`config.mk`:
```
export PLATFORM = ihp-sg13g2
export DESIGN_NAME = stage_4_accumulate_flat
export DESIGN_NICKNAME = d
export VERILOG_FILES = /design/src/rtl/stage_4_accumulate_if.sv /design/src/rtl/stage_4_accumulate.sv /design/src/flat_wrapper.sv
export SDC_FILE = /design/constraint.sdc
export NUM_CORES = 1
export LEC_CHECK = 0
export BUFFER_PORTS_ARGS = -buffer_cell sg13g2_buf_2
export CORE_MARGIN = 22
export CORE_UTILIZATION = 40
export DETAILED_ROUTE_END_ITERATION = 7
export PLACE_DENSITY = 0.63
export SLEW_MARGIN = 20
export SYNTH_ARGS = -nofsm -noshare
export SYNTH_HDL_FRONTEND = slang
export SYNTH_SLANG_ARGS = --single-unit
```
`constraint.sdc`:
```
create_clock -name clk -period 27.8 [get_ports clk]
set_clock_uncertainty 0.05 [all_clocks]
set_input_delay 5.56 -clock clk [delete_from_list [all_inputs] [get_ports clk]]
set_output_delay 5.56 -clock clk [all_outputs]
set_load 0.02 [all_outputs]
```
`src/rtl/stage_4_accumulate_if.sv`:
```
// Handshake and data bundle from stage_3 (master) to the stage_4 accumulator (slave).
interface stage_4_accumulate_if #(
  parameter int FLOAT_DATA_WIDTH = 32
);
  logic                        start;
  logic [FLOAT_DATA_WIDTH-1:0] to_add_one;
  logic [FLOAT_DATA_WIDTH-1:0] to_add_two;
  logic [FLOAT_DATA_WIDTH-1:0] result;
  logic                        done;
  logic                        busy;
  logic                        overrun;

  modport master (output start, to_add_one, to_add_two, input result, done, busy, overrun);
  modport slave  (input start, to_add_one, to_add_two, output result, done, busy, overrun);
endinterface

```
`src/rtl/stage_4_accumulate.sv`:
```
// Accumulates N_TERMS (a+b) pair sums from stage_3 into one IEEE-754 single result,
// using one shared pipelined fp adder and a single-entry hold buffer for incoming pairs.
module stage_4_accumulate #(
  parameter int         FLOAT_DATA_WIDTH = 32,
  parameter logic [9:0] ADD_LATENCY      = 10'd7,
  parameter logic [7:0] N_TERMS          = 8'd4
) (
  input logic                 clk,
  input logic                 rst,
  input logic                 clk_en,
  stage_4_accumulate_if.slave bus
);
  localparam int W   = FLOAT_DATA_WIDTH;
  localparam int LAT = int'(ADD_LATENCY);

  typedef enum logic [2:0] {S_IDLE, S_ADD_PAIR, S_ACCUM, S_WAIT, S_DONE} state_t;

  state_t           state_reg;
  logic [W-1:0]     buf_a_reg;
  logic [W-1:0]     buf_b_reg;
  logic             buf_full_reg;
  logic [W-1:0]     acc_reg;
  logic [W-1:0]     sum_reg;
  logic [W-1:0]     result_reg;
  logic             done_reg;
  logic             busy_reg;
  logic             overrun_reg;
  logic [9:0]       lat_cnt_reg;
  logic [7:0]       pair_cnt_reg;
  logic [W-1:0]     add_a;
  logic [W-1:0]     add_b;
  logic [W-1:0]     add_out;
  logic [LAT*W-1:0] pipe_reg;
  logic [LAT*W-1:0] pipe_next;
  logic             take_pair;

  // Round-to-nearest-even single-precision add; NaN/Inf operands pass through untouched.
  function automatic logic [31:0] fp_sum(input logic [31:0] x, input logic [31:0] y);
    logic [31:0] a;
    logic [31:0] b;
    logic [26:0] ma;
    logic [26:0] mb;
    logic [27:0] s;
    logic [24:0] m;
    logic        rnd;
    int          e;
    int          d;
    a = x;
    b = y;
    if (x[30:0] < y[30:0]) begin
      a = y;
      b = x;
    end
    if (&a[30:23]) begin
      if (&b[30:23] && a[22:0] == 23'd0 && a[31] != b[31]) return 32'h7FC0_0000;
      return a;
    end
    ma = {|a[30:23], a[22:0], 3'b000};
    mb = {|b[30:23], b[22:0], 3'b000};
    e  = (a[30:23] == 8'd0) ? 1 : int'(a[30:23]);
    d  = e - ((b[30:23] == 8'd0) ? 1 : int'(b[30:23]));
    // Bits shifted out of the smaller operand collapse into a sticky lsb.
    if (d > 26) mb = {26'd0, |mb};
    else        mb = (mb >> d) | {26'd0, |(mb & ((27'd1 << d) - 27'd1))};
    if (a[31] == b[31]) s = {1'b0, ma} + {1'b0, mb};
    else                s = {1'b0, ma} - {1'b0, mb};
    if (s == 28'd0) return {a[31] & b[31], 31'd0};
    if (s[27]) begin
      s = {1'b0, s[27:2], s[1] | s[0]};
      e = e + 1;
    end else begin
      for (int i = 0; i < 26; i++) begin
        if (!s[26] && e > 1) begin
          s = s << 1;
          e = e - 1;
        end
      end
    end
    rnd = s[2] & (s[3] | s[1] | s[0]);
    m   = {1'b0, s[26:3]} + {24'd0, rnd};
    if (m[24]) begin
      m = m >> 1;
      e = e + 1;
    end
    if (e >= 255) return {a[31], 8'hFF, 23'd0};
    return {a[31], (m[23] ? e[7:0] : 8'd0), m[22:0]};
  endfunction

  // Pair operands are presented straight from the buffer on the cycle the FSM takes them.
  always_comb begin
    add_a = buf_a_reg;
    add_b = buf_b_reg;
    if (state_reg == S_ACCUM) begin
      add_a = acc_reg;
      add_b = sum_reg;
    end
  end

  if (LAT == 1) begin : g_single
    assign pipe_next = fp_sum(add_a, add_b);
  end else begin : g_deep
    assign pipe_next = {pipe_reg[(LAT-1)*W-1:0], fp_sum(add_a, add_b)};
  end

  always_ff @(posedge clk or negedge rst) begin
    if (!rst) pipe_reg <= '0;
    else if (clk_en) pipe_reg <= pipe_next;
  end

  assign add_out   = pipe_reg[LAT*W-1 -: W];
  assign take_pair = buf_full_reg && (state_reg == S_IDLE || state_reg == S_WAIT);

  always_ff @(posedge clk or negedge rst) begin
    if (!rst) begin
      state_reg    <= S_IDLE;
      buf_a_reg    <= '0;
      buf_b_reg    <= '0;
      buf_full_reg <= 1'b0;
      acc_reg      <= '0;
      sum_reg      <= '0;
      result_reg   <= '0;
      done_reg     <= 1'b0;
      busy_reg     <= 1'b0;
      overrun_reg  <= 1'b0;
      lat_cnt_reg  <= '0;
      pair_cnt_reg <= '0;
    end else if (clk_en) begin
      done_reg <= 1'b0;
      // A pair leaving the buffer this cycle frees the slot for a simultaneous start.
      if (bus.start) begin
        if (!buf_full_reg || take_pair) begin
          buf_a_reg    <= bus.to_add_one;
          buf_b_reg    <= bus.to_add_two;
          buf_full_reg <= 1'b1;
        end else begin
          overrun_reg <= 1'b1;
        end
      end else if (take_pair) begin
        buf_full_reg <= 1'b0;
      end
      case (state_reg)
        S_IDLE, S_WAIT: begin
          if (buf_full_reg) begin
            state_reg   <= S_ADD_PAIR;
            busy_reg    <= 1'b1;
            lat_cnt_reg <= '0;
          end
        end
        S_ADD_PAIR: begin
          if (lat_cnt_reg == ADD_LATENCY - 10'd1) begin
            sum_reg     <= add_out;
            lat_cnt_reg <= '0;
            state_reg   <= S_ACCUM;
          end else begin
            lat_cnt_reg <= lat_cnt_reg + 10'd1;
          end
        end
        // One extra cycle here: the acc+sum operands are only valid once sum_reg is loaded.
        S_ACCUM: begin
          if (lat_cnt_reg == ADD_LATENCY) begin
            lat_cnt_reg <= '0;
            if (pair_cnt_reg == N_TERMS - 8'd1) begin
              result_reg   <= add_out;
              acc_reg      <= '0;
              pair_cnt_reg <= '0;
              state_reg    <= S_DONE;
            end else begin
              acc_reg      <= add_out;
              pair_cnt_reg <= pair_cnt_reg + 8'd1;
              state_reg    <= S_WAIT;
            end
          end else begin
            lat_cnt_reg <= lat_cnt_reg + 10'd1;
          end
        end
        S_DONE: begin
          done_reg  <= 1'b1;
          busy_reg  <= 1'b0;
          state_reg <= S_IDLE;
        end
        default: state_reg <= S_IDLE;
      endcase
    end
  end

  assign bus.result  = result_reg;
  assign bus.done    = done_reg;
  assign bus.busy    = busy_reg;
  assign bus.overrun = overrun_reg;
endmodule

```
`src/flat_wrapper.sv`:
```
// flat-port wrapper written by rule: the top's interface ports become plain ports
module stage_4_accumulate_flat 
#(
  parameter int         FLOAT_DATA_WIDTH = 32,
  parameter logic [9:0] ADD_LATENCY      = 10'd7,
  parameter logic [7:0] N_TERMS          = 8'd4
)
  (clk, rst, clk_en, bus_start, bus_to_add_one, bus_to_add_two, bus_result, bus_done, bus_busy, bus_overrun);
  stage_4_accumulate_if #(.FLOAT_DATA_WIDTH(FLOAT_DATA_WIDTH)) bus_i ();
  input logic clk;
  input logic rst;
  input logic clk_en;
  input wire logic [$bits(bus_i.start)-1:0] bus_start;
  input wire logic [$bits(bus_i.to_add_one)-1:0] bus_to_add_one;
  input wire logic [$bits(bus_i.to_add_two)-1:0] bus_to_add_two;
  output wire logic [$bits(bus_i.result)-1:0] bus_result;
  output wire logic [$bits(bus_i.done)-1:0] bus_done;
  output wire logic [$bits(bus_i.busy)-1:0] bus_busy;
  output wire logic [$bits(bus_i.overrun)-1:0] bus_overrun;
  assign bus_i.start = bus_start;
  assign bus_i.to_add_one = bus_to_add_one;
  assign bus_i.to_add_two = bus_to_add_two;
  assign bus_result = bus_i.result;
  assign bus_done = bus_i.done;
  assign bus_busy = bus_i.busy;
  assign bus_overrun = bus_i.overrun;
  stage_4_accumulate #(.FLOAT_DATA_WIDTH(FLOAT_DATA_WIDTH), .ADD_LATENCY(ADD_LATENCY), .N_TERMS(N_TERMS)) u_core (.clk(clk), .rst(rst), .clk_en(clk_en), .bus(bus_i));
endmodule
```
==> results of run 1 <==
[worst max-delay path: cells and delay by family (launching register included)]
kind	cells	cell delay, ps
and+or+nand+nor	36	8320
AOI/OAI and AO/OA	27	6630
buffers and inverters	14	2880
xor gates and xnor gates	6	1200
DFF	1	270
muxes	1	220
[area by class of cell]
class,count,share of cell area
Clock buffer,65,0.0391
Clock inverter,3,0.000313
Inverter,184,0.0136
Multi-Input combinational cell,4219,0.631
Sequential cell,409,0.266
Timing Repair Buffer,491,0.0497
[final timing paths]
kind,start,to,slack (ps),cells after the start
worst max-delay path,u_core.state_reg[1],u_core.pipe_reg[2],8080,84
worst min-delay path,u_core.pair_cnt_reg[7],u_core.pair_cnt_reg[7],230,1
worst max register to register,u_core.state_reg[1],u_core.pipe_reg[2],8080,84
worst min register to register,u_core.pair_cnt_reg[7],u_core.pair_cnt_reg[7],230,1
max in group asynchronous,rst,u_core.pipe_reg[14],20620,8
min in group asynchronous,rst,u_core.bus.result[15],5440,1
[per-stage QoR]
stage	std cells	hold slack (ps)	area (µm²)	util
2_1_floorplan	5614	210	78900	-
3_3_place_gp	5303	221	72400	0.369
3_5_place_dp	5303	226	72400	0.369
4_1_cts	5371	235	75400	0.384
5_1_grt	5371	218	75400	0.384
6_report	5371	228	75400	0.384
[cells in the final DEF, fill, tap and decap left out, drive strengths merged, types with 127 or more instances in the layout]
cell type    n
a21oi      434
inv        187
nor2b      129
dfrbpq     409
and2       145
nand3      211
nand2b     142
nand2      468
xnor2      127
o21ai      490
a21o       138
buf        556
nor2       445
mux2       665
[Yosys cell counts (24+ instances only)]
library cell	n	area, µm²
nor3_1	100	907
a21oi_1	397	3600
and2_1	137	1240
nand2_2	28	305
or4_1	31	450
inv_1	177	963
a22oi_1	87	944
mux4_1	24	914
or3_1	31	394
nand2_1	440	3190
nor2_2	31	337
a21o_1	127	1610
nor2_1	414	3000
buf_8	141	3330
mux2_1	649	11800
buf_2	118	1070
xor2_1	43	624
dfrbpq_1	409	20000
buf_4	209	3030
nand3_1	211	1910
xnor2_1	127	1840
nand3b_1	35	445
nor2b_1	126	1140
a221oi_1	112	1630
or2_1	77	699
buf_1	323	2340
nor4_2	26	566
and3_1	33	419
and4_1	33	479
o21ai_1	490	4450
nand2b_1	133	1210
nor4_1	52	566
nand4_1	101	1100
a21oi_2	37	537
[routing by layer]
layer   wire length [µm]  vias to the layer above  track usage
Metal4             10800                       79      0.00370
Metal5              1200                        -      0.00138
Metal2             85900                    18700        0.222
Metal3             81900                     1612        0.156
Metal1                 -                    19200            -
[kinds of logic (layout without fill, tap and decap cells)]
kind of cell              count (synthesis)  after routing  synth area share
DFF                                     409            409             0.254
xor gates and xnor gates                170            170            0.0313
and+or+nand+nor                        2099           2099             0.243
buffers and inverters                   986            743             0.143
AOI/OAI and AO/OA                      1261           1261             0.164
muxes                                   689            689             0.165
==> metrics.cfg, run 1 <==
[placed_design]
portBuffers=102
place.gp.congestion=0.538
dpl.hpwl_um=149000
dp_slack_ps=8730

[timing]
layout_setup_ws_ps=8080
fin_crit_ps=19720
tns_ps=0
drv_fanout=0
max_freq_mhz=50.7
worst_pin_slew_ps=709
setup-violations-final=0
slew_viol_final=0
finalHoldViolCount=0
finalCritPeriodShare=0.709
relSlewSlack=0.717
grt_setup_unrepaired=no

[clocking]
cts_num_sinks=409
cts_tree=built
root_buffer=buf_16
clkTransAtPathRegs_ps=30
cts_resized=0
clk_path_buf_depth=3
numCtsBuffers=61
post_cts.repair.setup_buffers=0
ctsHoldBuffers=0
h-tree-depth=3
insertion_delay_ps=300

[logic_synthesis]
avgSynthCellArea_um2=14.1
ys_seq_area_frac=0.254
synth_cell_types=49
synth-seq-cells=409
syn_inst=5614
synth_ff_type=dfrbpq_1
syn_area_mm2=0.0789
yosys_warnings=1
syn_nets=5682

[die]
ioPinCount=103
core_mm2=0.196
rows=117
die_x_um=488
dieHeight_um=488
start_util=0.402
dieArea_mm2=0.238
nWellTaps=0

[critical_path]
cp_max_fo=8
cp_slowest_cell=a221oi_1
worstPathArrival_ps=19850
critPathKind=flop to flop
max_stage_delay_ps=590
cp-start-kind=flop
worst_setup_path_end_kind=flop
cp.required_ps=27930
cpMostUsedCell=buf_1

[cells_and_area]
layout-drive-gt1-share=0.0717
diodes=0
area_delta_synth_final_pct=-4.46
nets=5434
multi_input_area_mm2=0.0476
n_fill_cell=12500
seq_area_mm2=0.0200
largest_reg_flops=224

[global_route]
grt_pass1_wl_um=271000
grt_overflow=0
grt_usage=0.0943
grt_max_degree=9
grt_pass1_vias=38700
antenna_found_initial=0

[route]
vias=39600
dr.pass1.iters=5
wl_per_cell_um=33.5
drt_iter0_drc=2841
via_per_inst=7.37
ant_nets=0
drc=0
wl_um=180000

[hold_path]
worstHoldPathType=flop to flop

[run_status]
outcome=completed

[run]
cap_violations=0

Power of run 1 is not shown: default switching activity piles up to over one toggle a cycle in this logic, so the estimate is an artifact.
==> run 2, diff against run 1 <==
Clock period 27.8 ns to 20.2 ns, I/O delays scaled along.
==> run 2 against run 1 <==
Compared with the run above:
- final cell count grew 0.52%
- worst hold slack gained 6.3 ps
- clock-buffer cell count grew 1
- sequential share of layout area shrank 0.094 points
- first-iteration DRC count shrank 2.8%
- design area grew 0.36%
- flip-flop and latch count is the same
- setup slack lost 6800 ps
==> metrics.cfg, run 2 (same netlist as run 1, synthesis figures left out) <==
[run_status]
outcome=completed

[critical_path]
cp.required_ps=20330  ; -7600 ps
max_stage_delay_ps=570  ; -20 ps
path_buf_inv=16  ; +2
cp_slowest_cell=a221oi_1
cp_max_fo=8  ; unchanged
cpMostUsedCell=buf_1
worst_setup_path_end_kind=flop
worstPathArrival_ps=19080  ; -770 ps
cp-start-kind=flop
critPathKind=flop to flop
cp_top_family=simple AND/OR/NAND/NOR gates

[timing]
setup-violations-final=0  ; unchanged
worst_pin_slew_ps=795  ; +85.2 ps
finalHoldViolCount=0  ; unchanged
relSlewSlack=0.683  ; -0.0340
max_freq_mhz=52.8  ; +4.1%
slew_viol_final=0  ; unchanged
drv_fanout=0  ; unchanged
fin_crit_ps=18950  ; -770 ps
tns_ps=0  ; unchanged
finalCritPeriodShare=0.938  ; +0.229

[route]
drc=0  ; unchanged
dr.pass1.iters=6  ; +1
vias=39700  ; +0.21%
via_per_inst=7.35  ; -0.30%
drt_iter0_drc=2762  ; -2.8%
ant_nets=0  ; unchanged
wl_um=181000  ; +0.45%
wl_per_cell_um=33.5  ; about the same

[clocking]
root_buffer=buf_16
ctsHoldBuffers=0  ; unchanged
numCtsBuffers=61  ; unchanged
h-tree-depth=3  ; unchanged
clkTransAtPathRegs_ps=30  ; about the same
cts_num_sinks=409  ; unchanged
cts_tree=built
clk_path_buf_depth=3  ; unchanged
insertion_delay_ps=300  ; about the same

[die]
rows=117  ; unchanged
dieHeight_um=488  ; unchanged
dieArea_mm2=0.238  ; unchanged
core_mm2=0.196  ; unchanged
start_util=0.402  ; unchanged
die_x_um=488  ; unchanged
nWellTaps=0  ; unchanged
ioPinCount=103  ; unchanged

[cells_and_area]
n_fill_cell=12500  ; +0.080%
fin_area_mm2=0.0757  ; +0.36%
instances_no_fill=5399  ; +0.52%
multi_input_area_mm2=0.0476  ; about the same
nets=5462  ; +0.52%
area_delta_synth_final_pct=-4.12
diodes=0  ; unchanged
final_common_cell=mux2_1
final_cell_mix=mux2_1, o21ai_1, nand2_1, nor2_1
seq_area_mm2=0.0200  ; unchanged
utilization=0.385  ; +0.00137
largest_reg_flops=224  ; unchanged
layout-drive-gt1-share=0.0732  ; +0.00148

[global_route]
grt_overflow=0  ; unchanged
grt_pass1_wl_um=272000  ; +0.39%
grt_usage=0.0947  ; +0.000367
grt_max_degree=9  ; unchanged
grt_pass1_vias=38500  ; -0.30%
antenna_found_initial=0  ; unchanged

[placed_design]
place.gp.congestion=0.539  ; +0.15%
post_dp_cell_area_mm2=0.0724  ; about the same
dpl.hpwl_um=149000  ; +0.45%
placed_cells=5302  ; -0.019%
portBuffers=102  ; unchanged

[hold_path]
worstHoldPathType=flop to flop

[run]
cap_violations=0  ; unchanged

run 2: layout make-up:
type | instances | area share
sequential | 409 | 0.265
timing repair buffer | 519 | 0.0528
inverter | 184 | 0.0136
multi-input combinational | 4219 | 0.629
clock inverter | 2 | 0.000192
clock buffer | 66 | 0.0393
run 2: what timing repair did:
item	CTS	global route
setup buffers	0	29
endpoints found under the hold margin	0	0
setup endpoints to repair	0	31
gates resized for setup	0	1
run 2: per-layer routing:
metal / vias up / wire length, µm / track usage
Metal3: 1548 / 82900 / 0.159
Metal1: 19200 / - / -
Metal5: - / 773 / 0.00107
Metal4: 47 / 10600 / 0.00403
Metal2: 18800 / 86400 / 0.221
run 2: path summary, 6_finish.rpt:
kind	startpoint	end	slack (ps)	depth (start not counted)
hold reg to reg	u_core.pair_cnt_reg[7]	u_core.pair_cnt_reg[7]	230	1
hold / removal	u_core.pair_cnt_reg[7]	u_core.pair_cnt_reg[7]	230	1
min in group asynchronous	rst	u_core.bus.result[21]	3920	1
setup / recovery	u_core.state_reg[1]	u_core.pipe_reg[19]	1250	85
max in group asynchronous	rst	u_core.pipe_reg[9]	14520	8
setup reg to reg	u_core.state_reg[1]	u_core.pipe_reg[19]	1250	85
run 2: metrics by stage:
stage / hold slack [ps] / setup WS, ps
final: 234 / 1250
after global routing: 247 / -34.3
after CTS: 234 / 1200
after detailed placement: 227 / 1270
after global placement: 221 / 1970
after floorplan: 210 / 6920
run 2: worst reg2reg max path: cells and delay by family (launching register included):
kind                      cells  stage delay [ps]
buffers and inverters        16             3010
AOI/OAI and AO/OA            25             5770
DFF                           1              270
muxes                         4              790
xor gates and xnor gates      5             1050
and+or+nand+nor              35             7930
Power of run 2 is left out for the same reason.
